## src/rtl/mem_port_arbiter.sv

```systemverilog
// Shares one multi-cycle memory port between instruction fetch and the data stage.
// Data has priority; a starvation counter forces a fetch grant after STARVE_LIMIT data wins.
module mem_port_arbiter #(
  parameter int ADDR_WIDTH   = 32,
  parameter int DATA_WIDTH   = 32,
  parameter int STARVE_LIMIT = 4
) (
  input  logic                    clk_i,
  input  logic                    reset_i,
  input  logic                    if_req_i,
  input  logic [ADDR_WIDTH-1:0]   if_addr_i,
  output logic [DATA_WIDTH-1:0]   if_rdata_o,
  output logic                    if_done_o,
  input  logic                    dm_req_i,
  input  logic                    dm_we_i,
  input  logic [ADDR_WIDTH-1:0]   dm_addr_i,
  input  logic [DATA_WIDTH-1:0]   dm_wdata_i,
  input  logic [DATA_WIDTH/8-1:0] dm_be_i,
  output logic [DATA_WIDTH-1:0]   dm_rdata_o,
  output logic                    dm_done_o,
  output logic                    mem_req_o,
  output logic                    mem_we_o,
  output logic [ADDR_WIDTH-1:0]   mem_addr_o,
  output logic [DATA_WIDTH-1:0]   mem_wdata_o,
  output logic [DATA_WIDTH/8-1:0] mem_be_o,
  input  logic                    mem_gnt_i,
  input  logic                    mem_rvalid_i,
  input  logic [DATA_WIDTH-1:0]   mem_rdata_i,
  output logic                    stall_f_o,
  output logic                    stall_m_o
);

  localparam int BE_W = DATA_WIDTH / 8;
  localparam logic [2:0] LIMIT = 3'(STARVE_LIMIT);

  // state | meaning
  // IDLE  | arbitrate pending requests
  // REQ   | request presented, waiting for grant
  // RSP   | granted, waiting for rvalid
  typedef enum logic [1:0] {IDLE, REQ, RSP} state_e;

  state_e                state_q, state_d;
  logic                  owner_if_q, owner_if_d;
  logic [2:0]            starve_q, starve_d;
  logic                  we_q, we_d;
  logic [ADDR_WIDTH-1:0] addr_q, addr_d;
  logic [DATA_WIDTH-1:0] wdata_q, wdata_d;
  logic [BE_W-1:0]       be_q, be_d;
  logic [DATA_WIDTH-1:0] if_rdata_q, if_rdata_d;
  logic [DATA_WIDTH-1:0] dm_rdata_q, dm_rdata_d;
  logic                  fetch_win;
  logic                  rsp_done;

  assign rsp_done = (state_q == RSP) && mem_rvalid_i;

  always_comb begin
    state_d    = state_q;
    owner_if_d = owner_if_q;
    starve_d   = starve_q;
    we_d       = we_q;
    addr_d     = addr_q;
    wdata_d    = wdata_q;
    be_d       = be_q;
    if_rdata_d = if_rdata_q;
    dm_rdata_d = dm_rdata_q;
    fetch_win  = 1'b0;
    case (state_q)
      IDLE: begin
        if (if_req_i || dm_req_i) begin
          fetch_win = !dm_req_i || (if_req_i && (starve_q == LIMIT));
          state_d   = REQ;
          if (fetch_win) begin
            owner_if_d = 1'b1;
            we_d       = 1'b0;
            addr_d     = if_addr_i;
            wdata_d    = '0;
            be_d       = '1;
            starve_d   = '0;
          end else begin
            owner_if_d = 1'b0;
            we_d       = dm_we_i;
            addr_d     = dm_addr_i;
            wdata_d    = dm_wdata_i;
            be_d       = dm_we_i ? dm_be_i : '1;
            if (!if_req_i)              starve_d = '0;
            else if (starve_q != LIMIT) starve_d = starve_q + 3'd1;
          end
        end
      end
      REQ: begin
        if (mem_gnt_i) state_d = RSP;
      end
      RSP: begin
        if (mem_rvalid_i) begin
          state_d = IDLE;
          if (owner_if_q)  if_rdata_d = mem_rdata_i;
          else if (!we_q)  dm_rdata_d = mem_rdata_i;
        end
      end
      default: state_d = IDLE;
    endcase
  end

  always_ff @(posedge clk_i) begin
    if (reset_i) begin
      state_q    <= IDLE;
      owner_if_q <= 1'b0;
      starve_q   <= '0;
      we_q       <= 1'b0;
      addr_q     <= '0;
      wdata_q    <= '0;
      be_q       <= '0;
      if_rdata_q <= '0;
      dm_rdata_q <= '0;
    end else begin
      state_q    <= state_d;
      owner_if_q <= owner_if_d;
      starve_q   <= starve_d;
      we_q       <= we_d;
      addr_q     <= addr_d;
      wdata_q    <= wdata_d;
      be_q       <= be_d;
      if_rdata_q <= if_rdata_d;
      dm_rdata_q <= dm_rdata_d;
    end
  end

  assign mem_req_o   = (state_q == REQ);
  assign mem_we_o    = we_q;
  assign mem_addr_o  = addr_q;
  assign mem_wdata_o = wdata_q;
  assign mem_be_o    = be_q;

  assign if_done_o  = rsp_done && owner_if_q;
  assign dm_done_o  = rsp_done && !owner_if_q;
  // Read data is forwarded in the done cycle; stores leave the held load data alone.
  assign if_rdata_o = if_done_o ? mem_rdata_i : if_rdata_q;
  assign dm_rdata_o = (dm_done_o && !we_q) ? mem_rdata_i : dm_rdata_q;

  assign stall_f_o = if_req_i && !if_done_o;
  assign stall_m_o = dm_req_i && !dm_done_o;

endmodule
```

## config.mk

```make
export PLATFORM = ihp-sg13g2
export DESIGN_NAME = mem_port_arbiter
export DESIGN_NICKNAME = d
export VERILOG_FILES = /design/src/rtl/mem_port_arbiter.sv
export SDC_FILE = /design/constraint.sdc
export NUM_CORES = 1
export LEC_CHECK = 0
export BUFFER_PORTS_ARGS = -buffer_cell sg13g2_buf_2
export CORE_ASPECT_RATIO = 1.75
export CORE_MARGIN = 20
export CORE_UTILIZATION = 40
export CTS_CLUSTER_DIAMETER = 120
export DETAILED_ROUTE_END_ITERATION = 10
export GPL_ROUTABILITY_DRIVEN = 0
export GPL_TIMING_DRIVEN = 0
export PLACE_DENSITY = 0.7
export SYNTH_ARGS = -nofsm -noshare
export SYNTH_HDL_FRONTEND = slang
export SYNTH_SLANG_ARGS = --single-unit
```

## constraint.sdc

```tcl
create_clock -name clk_i -period 1.2 [get_ports clk_i]
set_input_delay 0.12 -clock clk_i [delete_from_list [all_inputs] [get_ports clk_i]]
set_output_delay 0.12 -clock clk_i [all_outputs]
set_load 0.02 [all_outputs]
```

==> summary.md, run 1 <==
| Metric | Value |
|---|---|
| Slew Limit Fails | `0` |
| Worst skew pair latency | `0.37 ns` |
| Via count | `7,221` |
| Drt first-iter violations | `452` |
| CP cell instances | `nand3b_1 -> buf_4 -> nor3_2 -> buf_8 -> buf_8 -> buf_16 -> mux2_2 -> buf_8` |
| Worst hold path type | `in2reg` |
| Initial antenna violation count | `0` |
| CP max stage delay | `0.20 ns` |
| Area grow syn2layout | `88.2%` |
| Yosys reg bits | `139` |
| Minimum clock period | `1.52 ns` |
| Actual slew at the worst max-slew pin | `0.302 ns` |
| Post-Syn Area | `11,700 um^2` |
| Fillcell total | `1,008` |
| Final Worst Setup Slack | `-0.320 ns` |
| Family with the most delay on the worst path | `buffers and inverters` |
| Syn Inst Count | `598` |
| Vias/cell | `5.53` |
| PD cells | `653 nW/um^2` |
| CP max stage cell | `mux2_2` |
| Layout Nets | `1,435` |
| Root buffer cell | `buf_8` |
| I/O Buffers | `275` |
| Most frequent cell on the critical path | `buf_8` |
| Achievable frequency | `658 MHz` |
| Core Box Area | `28,800 um^2` |
| CTS HTree Levels | `5` |
| Io pins | `277` |
| CP arrival | `1.40 ns` |
| Clock-pin slew on the worst setup and hold paths | `0.03 ns` |
| Pins over their fanout limit | `1` |
| Initial Util | `0.408` |
| CTS Buf Count | `49` |
| GRT Util Overall | `0.119` |
| Remaining DRCs | `0` |
| Synth cell types | `30` |
| Wire length per cell | `32.2 um` |
| Critical path type | `reg2out` |
| Hold_ws | `0.0166 ns` |
| Failing checks | `fanout limit, setup timing` |
| CP Launch Type | `register` |
| Avg Cell Area, Syn | `19.6 um^2` |
| Final antenna diode count | `0` |
| Setup tns final | `-25.24 ns` |
| Worst EP required | `1.08 ns` |
| Post-route ant nets | `0` |
| Crit end category | `primary output` |
| Die height | `267 um` |
| YS warnings | `1` |
| P_leak | `0.708 uW` |
| CTS tree | `built` |
| CP Max Fanout | `8` |
| Tot Pwr | `14,400 uW` |
| Setup violators final | `152` |
| GR Overflow Total | `0` |
| Final Hold Fails | `0` |
| Pin count of the biggest net entering global routing | `17` |
| Sequential area share after synthesis | `0.580` |
| Fin crit share | `1.27` |
| # clock sinks | `139` |
| Critical path buffers and inverters | `5` |
| VDD IR-drop max | `14.9 mV` |
| Dpl hpwl | `25.9 mm` |
| Slew HR | `0.880` |
| Total routed wirelength | `42.0 mm` |
| Most frequent cells in the layout | `buf_2 (237), tiehi (139), dfrbpq_1 (135)` |
| Vias in the first global route | `7,217` |
| First-pass GRT wire length | `58.8 mm` |
| Most common cell after layout, fill and taps aside | `buf_2` |
| Area of the die | `45,200 um^2` |
| Status | `finished, violations left` |
| Die width | `170 um` |
| Dpl ws | `-0.529 ns` |
| First-pass DRT Iterations | `4` |
| Share of layout cells above drive strength 1 | `0.411` |
| Bufs on Longest Clock Path | `3` |
| Max Cap Viol | `0` |
| Unrepaired setup endpoints after global routing | `true` |
| Standard-cell rows | `59` |
| Well Taps | `0` |
| Final Skew | `0.00602 ns` |
[logic make-up (layout without fill, tap and decap cells)]
group	count (synthesis)	after routing	synth area share
AND/OR/NAND/NOR	188	188	0.145
AO/OA/AOI/OAI	111	111	0.103
buffers and inverters	94	663	0.0661
multiplexers	65	65	0.105
flip-flops	139	139	0.580
other	1	139	0.000618
[path summary, 6_finish.rpt]
kind                        start         endpoint  slack, ns  cells past startpoint
hold reg to reg   mem_wdata_o[15]  mem_wdata_o[15]       0.29                      2
setup reg to reg       state_q[0]   mem_addr_o[21]      -0.22                     12
hold / removal      dm_addr_i[29]   mem_addr_o[29]       0.02                      3
setup / recovery       state_q[0]   dm_rdata_o[17]      -0.32                      8
[metal layers]
metal | up-vias | track usage | wire [um]
Metal4 | 0 | 0.0111 | 2500
Metal1 | 3433 | - | -
Metal2 | 3457 | 0.327 | 23100
Metal5 | - | 0 | 0
Metal3 | 331 | 0.159 | 16400
[Yosys cell counts]
cell      instances  area (um^2)
nor2b_1          39          354
buf_2            11         99.8
nor2b_2          30          381
mux2_2           32          639
buf_16            1         45.4
and2_1            2         18.1
a21oi_1          69          626
nand4_1           1         10.9
mux2_1           33          599
nand3b_1          1         12.7
or2_2             1         10.9
inv_1            42          229
a22oi_1           1         10.8
nor4_1            2         21.8
nor3_2            1         16.3
or2_1             1         9.07
nand3_1          33          299
nor2_1            7         50.8
dfrbpq_1        139         6810
tiehi             1         7.26
buf_8             6          142
nand2_1          66          479
buf_4             2         29.0
buf_1            32          232
a221oi_1         37          537
o21ai_1           3         27.2
nor3_1            1         9.07
a21o_1            1         12.7
nand2b_1          2         18.1
and3_1            1         12.7
[timing repair]
action / 4_1_cts / 5_1_grt
pin swaps: 55 / 15
hold buffers: 101 / 0
endpoints found under the hold margin: 70 / 0
setup buffers: 72 / 44
setup endpoints to repair: 193 / 193
resized for setup: 232 / 70
[flip-flops by register name (all words and copies together) (netlist names)]
register     cells
mem_addr_o      32
state_q          2
mem_wdata_o     32
starve_q         3
mem_be_o         4
mem_we_o         1
dm_rdata_q      32
owner_if_q       1
if_rdata_q      32
[worst register-to-register path: cells and delay by family, from the launching register on]
kind                   cells  stage delay, ns
AOI/OAI and AO/OA          2            0.25
buffers and inverters      9            0.75
DFF                        1            0.18
and+or+nand+nor            1            0.10
[cell type report]
type | instances | area [um^2] | share of cell area
Buffer | 48 | 971 | 0.0439
Tie cell | 139 | 1010 | 0.0456
Clock buffer | 49 | 1500 | 0.0680
Sequential cell | 139 | 6820 | 0.308
Clock inverter | 11 | 59.9 | 0.00271
Inverter | 42 | 229 | 0.0103
Multi-Input combinational cell | 364 | 4400 | 0.199
Timing Repair Buffer | 513 | 7120 | 0.322
[power by group]
part           total (uW)  internal, uW  switching, uW
combinational        2020          1100            914
sequential           6650          6560           85.0
clock                5770          3980           1790
[stage by stage]
stage | cells | util | area, um^2
2_1_floorplan | 736 | - | 12800
3_3_place_gp | 1011 | 0.529 | 15200
3_5_place_dp | 1057 | 0.541 | 15600
4_1_cts | 1284 | 0.746 | 21500
5_1_grt | 1305 | 0.768 | 22100
6_report | 1305 | 0.768 | 22100
(Power assumes the default switching activity.)
==> run 2: changes to the inputs <==
--- a/config.mk
+++ b/config.mk
@@ -6,7 +6,6 @@
 export NUM_CORES = 1
 export LEC_CHECK = 0
 export BUFFER_PORTS_ARGS = -buffer_cell sg13g2_buf_2
-export CORE_ASPECT_RATIO = 1.75
 export CORE_MARGIN = 20
 export CORE_UTILIZATION = 40
 export CTS_CLUSTER_DIAMETER = 120
==> summary.md, run 2 (same netlist as run 1, synthesis figures left out) <==
| Metric | Value |
|---|---|
| Worst skew pair latency | `0.37 ns (about the same)` |
| CP Max Fanout | `8 (unchanged)` |
| Comb pwr share | `0.121 (was 0.140)` |
| Sw frac | `0.188 (was 0.193)` |
| Drt first-iter violations | `454 (was 452)` |
| Final Worst Setup Slack | `-0.323 ns (was -0.320 ns)` |
| Dpl hpwl | `26.2 mm (was 25.9 mm)` |
| Bufs on Longest Clock Path | `3 (unchanged)` |
| CTS tree | `built (unchanged)` |
| FF-to-FF End | `mem_addr_o[31] (was mem_addr_o[21])` |
| Initial antenna violation count | `0 (unchanged)` |
| Metal2 WL | `22.1 mm (was 23.1 mm)` |
| Actual slew at the worst max-slew pin | `0.227 ns (was 0.302 ns)` |
| Io pins | `277 (unchanged)` |
| Critical path type | `reg2out (unchanged)` |
| Die width | `211 um (was 170 um)` |
| Layout Nets | `1,416 (was 1,435)` |
| Standard-cell rows | `44 (was 59)` |
| FF-to-FF Start | `state_q[1] (was state_q[0])` |
| Die height | `211 um (was 267 um)` |
| Achievable frequency | `657 MHz (was 658 MHz)` |
| Post-Place Cell Area | `15,600 um^2 (unchanged)` |
| Core Box Area | `28,400 um^2 (was 28,800 um^2)` |
| CTS HTree Levels | `5 (unchanged)` |
| Final antenna diode count | `0 (unchanged)` |
| Post-route ant nets | `0 (unchanged)` |
| Clock-pin slew on the worst setup and hold paths | `0.03 ns (about the same)` |
| Sequential cell area | `6820 um^2 (unchanged)` |
| Clk pwr share | `0.406 (was 0.400)` |
| Net switching power | `2650 uW (was 2790 uW)` |
| Slew Limit Fails | `0 (unchanged)` |
| Slew HR | `0.909 (was 0.880)` |
| Max Cap Viol | `0 (unchanged)` |
| CTS Buf Count | `49 (unchanged)` |
| Initial Util | `0.413 (was 0.408)` |
| I/O Buffers | `275 (unchanged)` |
| Crit end category | `primary output (unchanged)` |
| Vias/cell | `5.41 (was 5.53)` |
| First-pass DRT Iterations | `5 (was 4)` |
| GR Overflow Total | `0 (unchanged)` |
| Remaining DRCs | `0 (unchanged)` |
| Seq pwr share | `0.472 (was 0.461)` |
| Area grow syn2layout | `81.1% (was 88.2%)` |
| Most frequent cells in the layout | `buf_2 (247), tiehi (139), dfrbpq_1 (135) (was buf_2 (237), tiehi (139), dfrbpq_1 (135))` |
| DR WL Metal4 | `2.81 mm (was 2.50 mm)` |
| Metal3 wire length | `15.2 mm (was 16.4 mm)` |
| Post-layout util | `0.749 (was 0.768)` |
| # clock sinks | `139 (unchanged)` |
| Final Skew | `0.00483 ns (was 0.00602 ns)` |
| Area of the die | `44,700 um^2 (was 45,200 um^2)` |
| Wire length per cell | `31.2 um (was 32.2 um)` |
| Final instance area | `21,300 um^2 (was 22,100 um^2)` |
| Hold endpoint | `starve_q[0] (was mem_addr_o[29])` |
| CP Launch Type | `register (unchanged)` |
| Worst hold path type | `in2reg (unchanged)` |
| Via count | `6,951 (was 7,221)` |
| CP Launch Point | `state_q[0] (unchanged)` |
| Pins over their fanout limit | `1 (unchanged)` |
| Most common cell after layout, fill and taps aside | `buf_2 (unchanged)` |
| Failing checks | `fanout limit, setup timing (unchanged)` |
| Pin count of the biggest net entering global routing | `17 (unchanged)` |
| Final Hold Fails | `0 (unchanged)` |
| Hold depth | `5 (was 3)` |
| Root buffer cell | `buf_8 (unchanged)` |
| Status | `finished, violations left (unchanged)` |
| Fin crit share | `1.27 (about the same)` |
| Share of layout cells above drive strength 1 | `0.383 (was 0.411)` |
| Fillcell total | `1,066 (was 1,008)` |
| Well Taps | `0 (unchanged)` |
| Setup tns final | `-22.82 ns (was -25.24 ns)` |
| VDD IR-drop max | `10.5 mV (was 14.9 mV)` |
| CP arrival | `1.40 ns (about the same)` |
| Total routed wirelength | `40.1 mm (was 42.0 mm)` |
| P_leak | `0.713 uW (was 0.708 uW)` |
| Register-to-register setup slack | `-0.17 ns (was -0.22 ns)` |
| Minimum clock period | `1.52 ns (about the same)` |
| Setup violators final | `136 (was 152)` |
| Min-delay src | `dm_req_i (was dm_addr_i[29])` |
| Total internal power | `11,400 uW (was 11,600 uW)` |
| GRT Util Overall | `0.115 (was 0.119)` |
| Area of the multi-input gates | `4210 um^2 (was 4400 um^2)` |
| Reg2Reg Depth | `11 (was 12)` |
| Vias in the first global route | `7,073 (was 7,217)` |
| Worst EP required | `1.08 ns (about the same)` |
| First-pass GRT wire length | `56.8 mm (was 58.8 mm)` |
| Unrepaired setup endpoints after global routing | `true (unchanged)` |
| PD cells | `661 nW/um^2 (was 653 nW/um^2)` |
==> run 2: cell types whose count changed in the layout (fill, tap and decap cells not counted), sizes merged <==
cell         before  now
dlygate4sd3     101  103
buf             509  488
==> run 2: per-stage QoR <==
step | std cells | total power (uW) | setup WS [ns] | hold WS, ns
after floorplan | 736 | 7270 | -0.0319 | 0.229
after global placement | 1011 | 7760 | -0.168 | 0.282
after detailed placement | 1057 | 7840 | -0.571 | 0.285
after CTS | 1272 | 14000 | -0.342 | 0.0139
after global routing | 1286 | 14400 | -0.403 | 0.0131
final | 1286 | 14100 | -0.323 | 0.0357
==> run 2: layout make-up <==
class / count / area share
tie cells: 139 / 0.0474
clock buffers: 49 / 0.0707
flip-flops and latches: 139 / 0.320
plain buffers: 48 / 0.0342
multi-input cells: 364 / 0.198
clock inverters: 11 / 0.00281
inverters: 42 / 0.0107
repair buffers: 494 / 0.316
==> run 2: worst max-delay path, stage by stage, from the launching register on <==
cell and delay [ns]:
dfrbpq_2 0.18, nand3b_1 0.10, buf_4 0.10, nor3_2 0.09, buf_8 0.12, buf_16 0.08
buf_16 0.07, mux2_2 0.20, buf_8 0.09
==> run 2: worst max path at each step <==
| stage | cells past startpoint | slack, ns | endpoint |
|---|---|---|---|
| 2_1_floorplan | 6 | -0.03 | dm_rdata_q[10] |
| 3_5_place_dp | 11 | -0.57 | mem_addr_o[12] |
| 3_3_place_gp | 6 | -0.17 | dm_rdata_o[1] |
| 6_report | 8 | -0.32 | dm_rdata_o[6] |
| 4_1_cts | 7 | -0.34 | dm_rdata_o[1] |
| 5_1_grt | 8 | -0.40 | dm_rdata_o[19] |
==> run 2: timing repair <==
action	CTS	global route
setup endpoints to repair	194	192
pin swaps	22	18
resized for setup	160	60
hold endpoints to repair	70	0
setup buffers	56	30
hold buffers	103	0
==> run 2: metal layers <==
layer | track usage | vias to the layer above | share of wire
Metal2 | 0.315 | 3231 | 0.55
Metal4 | 0.00970 | 2 | 0.070
Metal5 | 0 | - | 0.00025
Metal1 | - | 3385 | -
Metal3 | 0.154 | 333 | 0.38
==> run 2: power by group through the flow <==
stage	Clock (uW)	Combinational, uW	Sequential, uW
4_1_cts	5720	1610	6630
5_1_grt	5960	1820	6650
6_report	5720	1710	6640
2_1_floorplan	0	495	6780
3_5_place_dp	0	1170	6680
3_3_place_gp	0	1100	6670
==> run 3: changes to the inputs <==
--- a/config.mk
+++ b/config.mk
@@ -10,9 +10,8 @@
 export CORE_UTILIZATION = 40
 export CTS_CLUSTER_DIAMETER = 120
 export DETAILED_ROUTE_END_ITERATION = 10
-export GPL_ROUTABILITY_DRIVEN = 0
 export GPL_TIMING_DRIVEN = 0
-export PLACE_DENSITY = 0.7
+export PLACE_DENSITY = 0.78
 export SYNTH_ARGS = -nofsm -noshare
 export SYNTH_HDL_FRONTEND = slang
 export SYNTH_SLANG_ARGS = --single-unit
==> summary.md, run 3 (same netlist as run 1, synthesis figures left out) <==
| Metric | Value |
|---|---|
| Pins over their fanout limit | `1 (unchanged)` |
| VDD IR-drop max | `18.0 mV (was 10.5 mV)` |
| PD cells | `659 nW/um^2 (was 661 nW/um^2)` |
| Root buffer cell | `buf_8 (unchanged)` |
| Final Skew | `0.0121 ns (was 0.00483 ns)` |
| Layout Nets | `1,431 (was 1,416)` |
| Io pins | `277 (unchanged)` |
| Achievable frequency | `636 MHz (was 657 MHz)` |
| Total routed wirelength | `42.2 mm (was 40.1 mm)` |
| Final instance area | `21,700 um^2 (was 21,300 um^2)` |
| Setup tns final | `-33.24 ns (was -22.82 ns)` |
| Total internal power | `11,500 uW (was 11,400 uW)` |
| Actual slew at the worst max-slew pin | `0.293 ns (was 0.227 ns)` |
| Unrepaired setup endpoints after global routing | `true (unchanged)` |
| Worst EP required | `1.08 ns (about the same)` |
| Setup violators final | `174 (was 136)` |
| Share of layout cells above drive strength 1 | `0.412 (was 0.383)` |
| Clock-pin slew on the worst setup and hold paths | `0.03 ns (about the same)` |
| Area grow syn2layout | `84.4% (was 81.1%)` |
| Worst skew pair latency | `0.37 ns (about the same)` |
| Failing checks | `fanout limit, setup timing (unchanged)` |
| Die width | `211 um (unchanged)` |
| First-pass GRT wire length | `58.6 mm (was 56.8 mm)` |
| Seq pwr share | `0.465 (was 0.472)` |
| CTS Buf Count | `49 (unchanged)` |
| Critical path type | `reg2out (unchanged)` |
| CP max stage delay | `0.20 ns (about the same)` |
| CP Launch Type | `register (unchanged)` |
| CP max stage cell | `mux2_2 (unchanged)` |
| Most frequent cells in the layout | `buf_2 (253), tiehi (139), dfrbpq_1 (136) (was buf_2 (247), tiehi (139), dfrbpq_1 (135))` |
| Crit end category | `primary output (unchanged)` |
| Clk pwr share | `0.404 (was 0.406)` |
| CP arrival | `1.45 ns (was 1.40 ns)` |
| Minimum clock period | `1.57 ns (was 1.52 ns)` |
| Post-Place Cell Area | `15,600 um^2 (unchanged)` |
| Pin count of the biggest net entering global routing | `17 (unchanged)` |
| Final Worst Setup Slack | `-0.373 ns (was -0.323 ns)` |
| Fillcell total | `996 (was 1,066)` |
| Critical path buffers and inverters | `4 (was 5)` |
| Final Hold Fails | `0 (unchanged)` |
| Standard-cell rows | `44 (unchanged)` |
| Well Taps | `0 (unchanged)` |
| RD Place Congestion | `0.569` |
| I/O Buffers | `275 (unchanged)` |
| Dpl hpwl | `25.9 mm (was 26.2 mm)` |
| Min-delay src | `mem_rdata_i[12] (was dm_req_i)` |
| Placed insts | `1,057 (unchanged)` |
| Drt first-iter violations | `512 (was 454)` |
| Status | `finished, violations left (unchanged)` |
| Initial Util | `0.413 (unchanged)` |
| Die height | `211 um (unchanged)` |
| Vias in the first global route | `7,144 (was 7,073)` |
| Sw frac | `0.193 (was 0.188)` |
| Area of the die | `44,700 um^2 (unchanged)` |
| Family with the most delay on the worst path | `buffers and inverters (unchanged)` |
| # clock sinks | `139 (unchanged)` |
| CTS HTree Levels | `5 (unchanged)` |
| Wire length per cell | `32.4 um (was 31.2 um)` |
| P_leak | `0.705 uW (was 0.713 uW)` |
| Via count | `7,240 (was 6,951)` |
| Final antenna diode count | `0 (unchanged)` |
| CP Max Fanout | `8 (unchanged)` |
| Max Cap Viol | `0 (unchanged)` |
| Post-route ant nets | `0 (unchanged)` |
| Fin crit share | `1.31 (was 1.27)` |
| FF-to-FF Start | `state_q[0] (was state_q[1])` |
| Comb pwr share | `0.131 (was 0.121)` |
| Net switching power | `2760 uW (was 2650 uW)` |
| Bufs on Longest Clock Path | `3 (unchanged)` |
| GRT Util Overall | `0.119 (was 0.115)` |
| Slew HR | `0.883 (was 0.909)` |
| Most common cell after layout, fill and taps aside | `buf_2 (unchanged)` |
| Vias/cell | `5.56 (was 5.41)` |
| Worst hold path type | `in2reg (unchanged)` |
| CP Launch Point | `state_q[0] (unchanged)` |
| Remaining DRCs | `0 (unchanged)` |
| Post-Layout Cell Count | `1,301 (was 1,286)` |
| GR Overflow Total | `0 (unchanged)` |
| First-pass DRT Iterations | `4 (was 5)` |
| CTS tree | `built (unchanged)` |
| Initial antenna violation count | `0 (unchanged)` |
| CP cell instances | `nand3b_1 -> nor3_2 -> buf_8 -> buf_16 -> buf_16 -> mux2_2 -> buf_8 (was nand3b_1 -> buf_4 -> nor3_2 -> buf_8 -> buf_16 -> buf_16 -> mux2_2 -> buf_8)` |
| Slew Limit Fails | `0 (unchanged)` |
| Core Box Area | `28,400 um^2 (unchanged)` |
-- run 3: cell count changes in the layout (fill, tap and decap cells not counted), moves of 3 or more --
cell,previous run,this run
nand2_1,66,60
buf_4,7,11
nor2b_2,35,38
buf_2,247,253
a21oi_2,2,28
a21oi_1,67,41
nand2_2,0,6
dlygate4sd3_1,103,106
nor2b_1,34,31
-- run 3: worst paths after layout --
| check | slack (ns) | to | cells after the start |
|---|---|---|---|
| max | -0.37 | dm_rdata_o[1] | 7 |
| min | 0.03 | if_rdata_q[12] | 3 |
| max reg2reg | -0.31 | dm_rdata_q[21] | 12 |
| min reg2reg | 0.29 | mem_wdata_o[7] | 2 |
-- run 3: routing by layer --
metal / track usage / vias up / share of wire / wire, um
Metal3: 0.154 / 370 / 0.36 / 15100
Metal2: 0.334 / 3439 / 0.56 / 23800
Metal1: - / 3428 / - / -
Metal4: 0.0127 / 3 / 0.077 / 3240
Metal5: 0 / - / 0.00095 / 40
-- run 3: through the flow --
step,hold WS [ns],total power [uW],setup slack (ns),util
after floorplan,0.229,7270,-0.0319,-
after global placement,0.280,7760,-0.165,0.536
after detailed placement,0.286,7840,-0.606,0.548
after CTS,0.00299,14000,-0.343,0.737
after global routing,0.00409,14700,-0.455,0.762
final,0.0316,14300,-0.373,0.762
-- run 3: power by group through the flow --
stage / sequential (uW) / combinational, uW / clock (uW)
after global routing: 6660 / 1990 / 6010
after floorplan: 6780 / 495 / 0
final: 6650 / 1870 / 5760
after global placement: 6670 / 1090 / 0
after CTS: 6630 / 1700 / 5700
after detailed placement: 6680 / 1160 / 0
-- run 3: cell type report --
cell class	count	area (um^2)	share of cell area
Buffer	48	791	0.0365
Inverter	42	229	0.0106
Clock buffer	49	1500	0.0694
Tie cell	139	1010	0.0466
Clock inverter	11	59.9	0.00276
Multi-Input combinational cell	364	4380	0.202
Sequential cell	139	6810	0.314
Timing Repair Buffer	509	6880	0.318
-- run 3: what timing repair did --
item | CTS | global route
hold buffers | 106 | 0
setup buffers | 62 | 51
cloned | 0 | 0
pin swaps | 26 | 36
setup endpoints to repair | 194 | 186
gates resized for setup | 188 | 97
endpoints found under the hold margin | 71 | 0
-- run 3: tightest hold or removal path, delay by kind of cell --
| family | cells | cell delay [ns] |
|---|---|---|
| mux | 1 | 0.11 |
| simple gates | 1 | 0.07 |
| buf+inv | 1 | 0.06 |
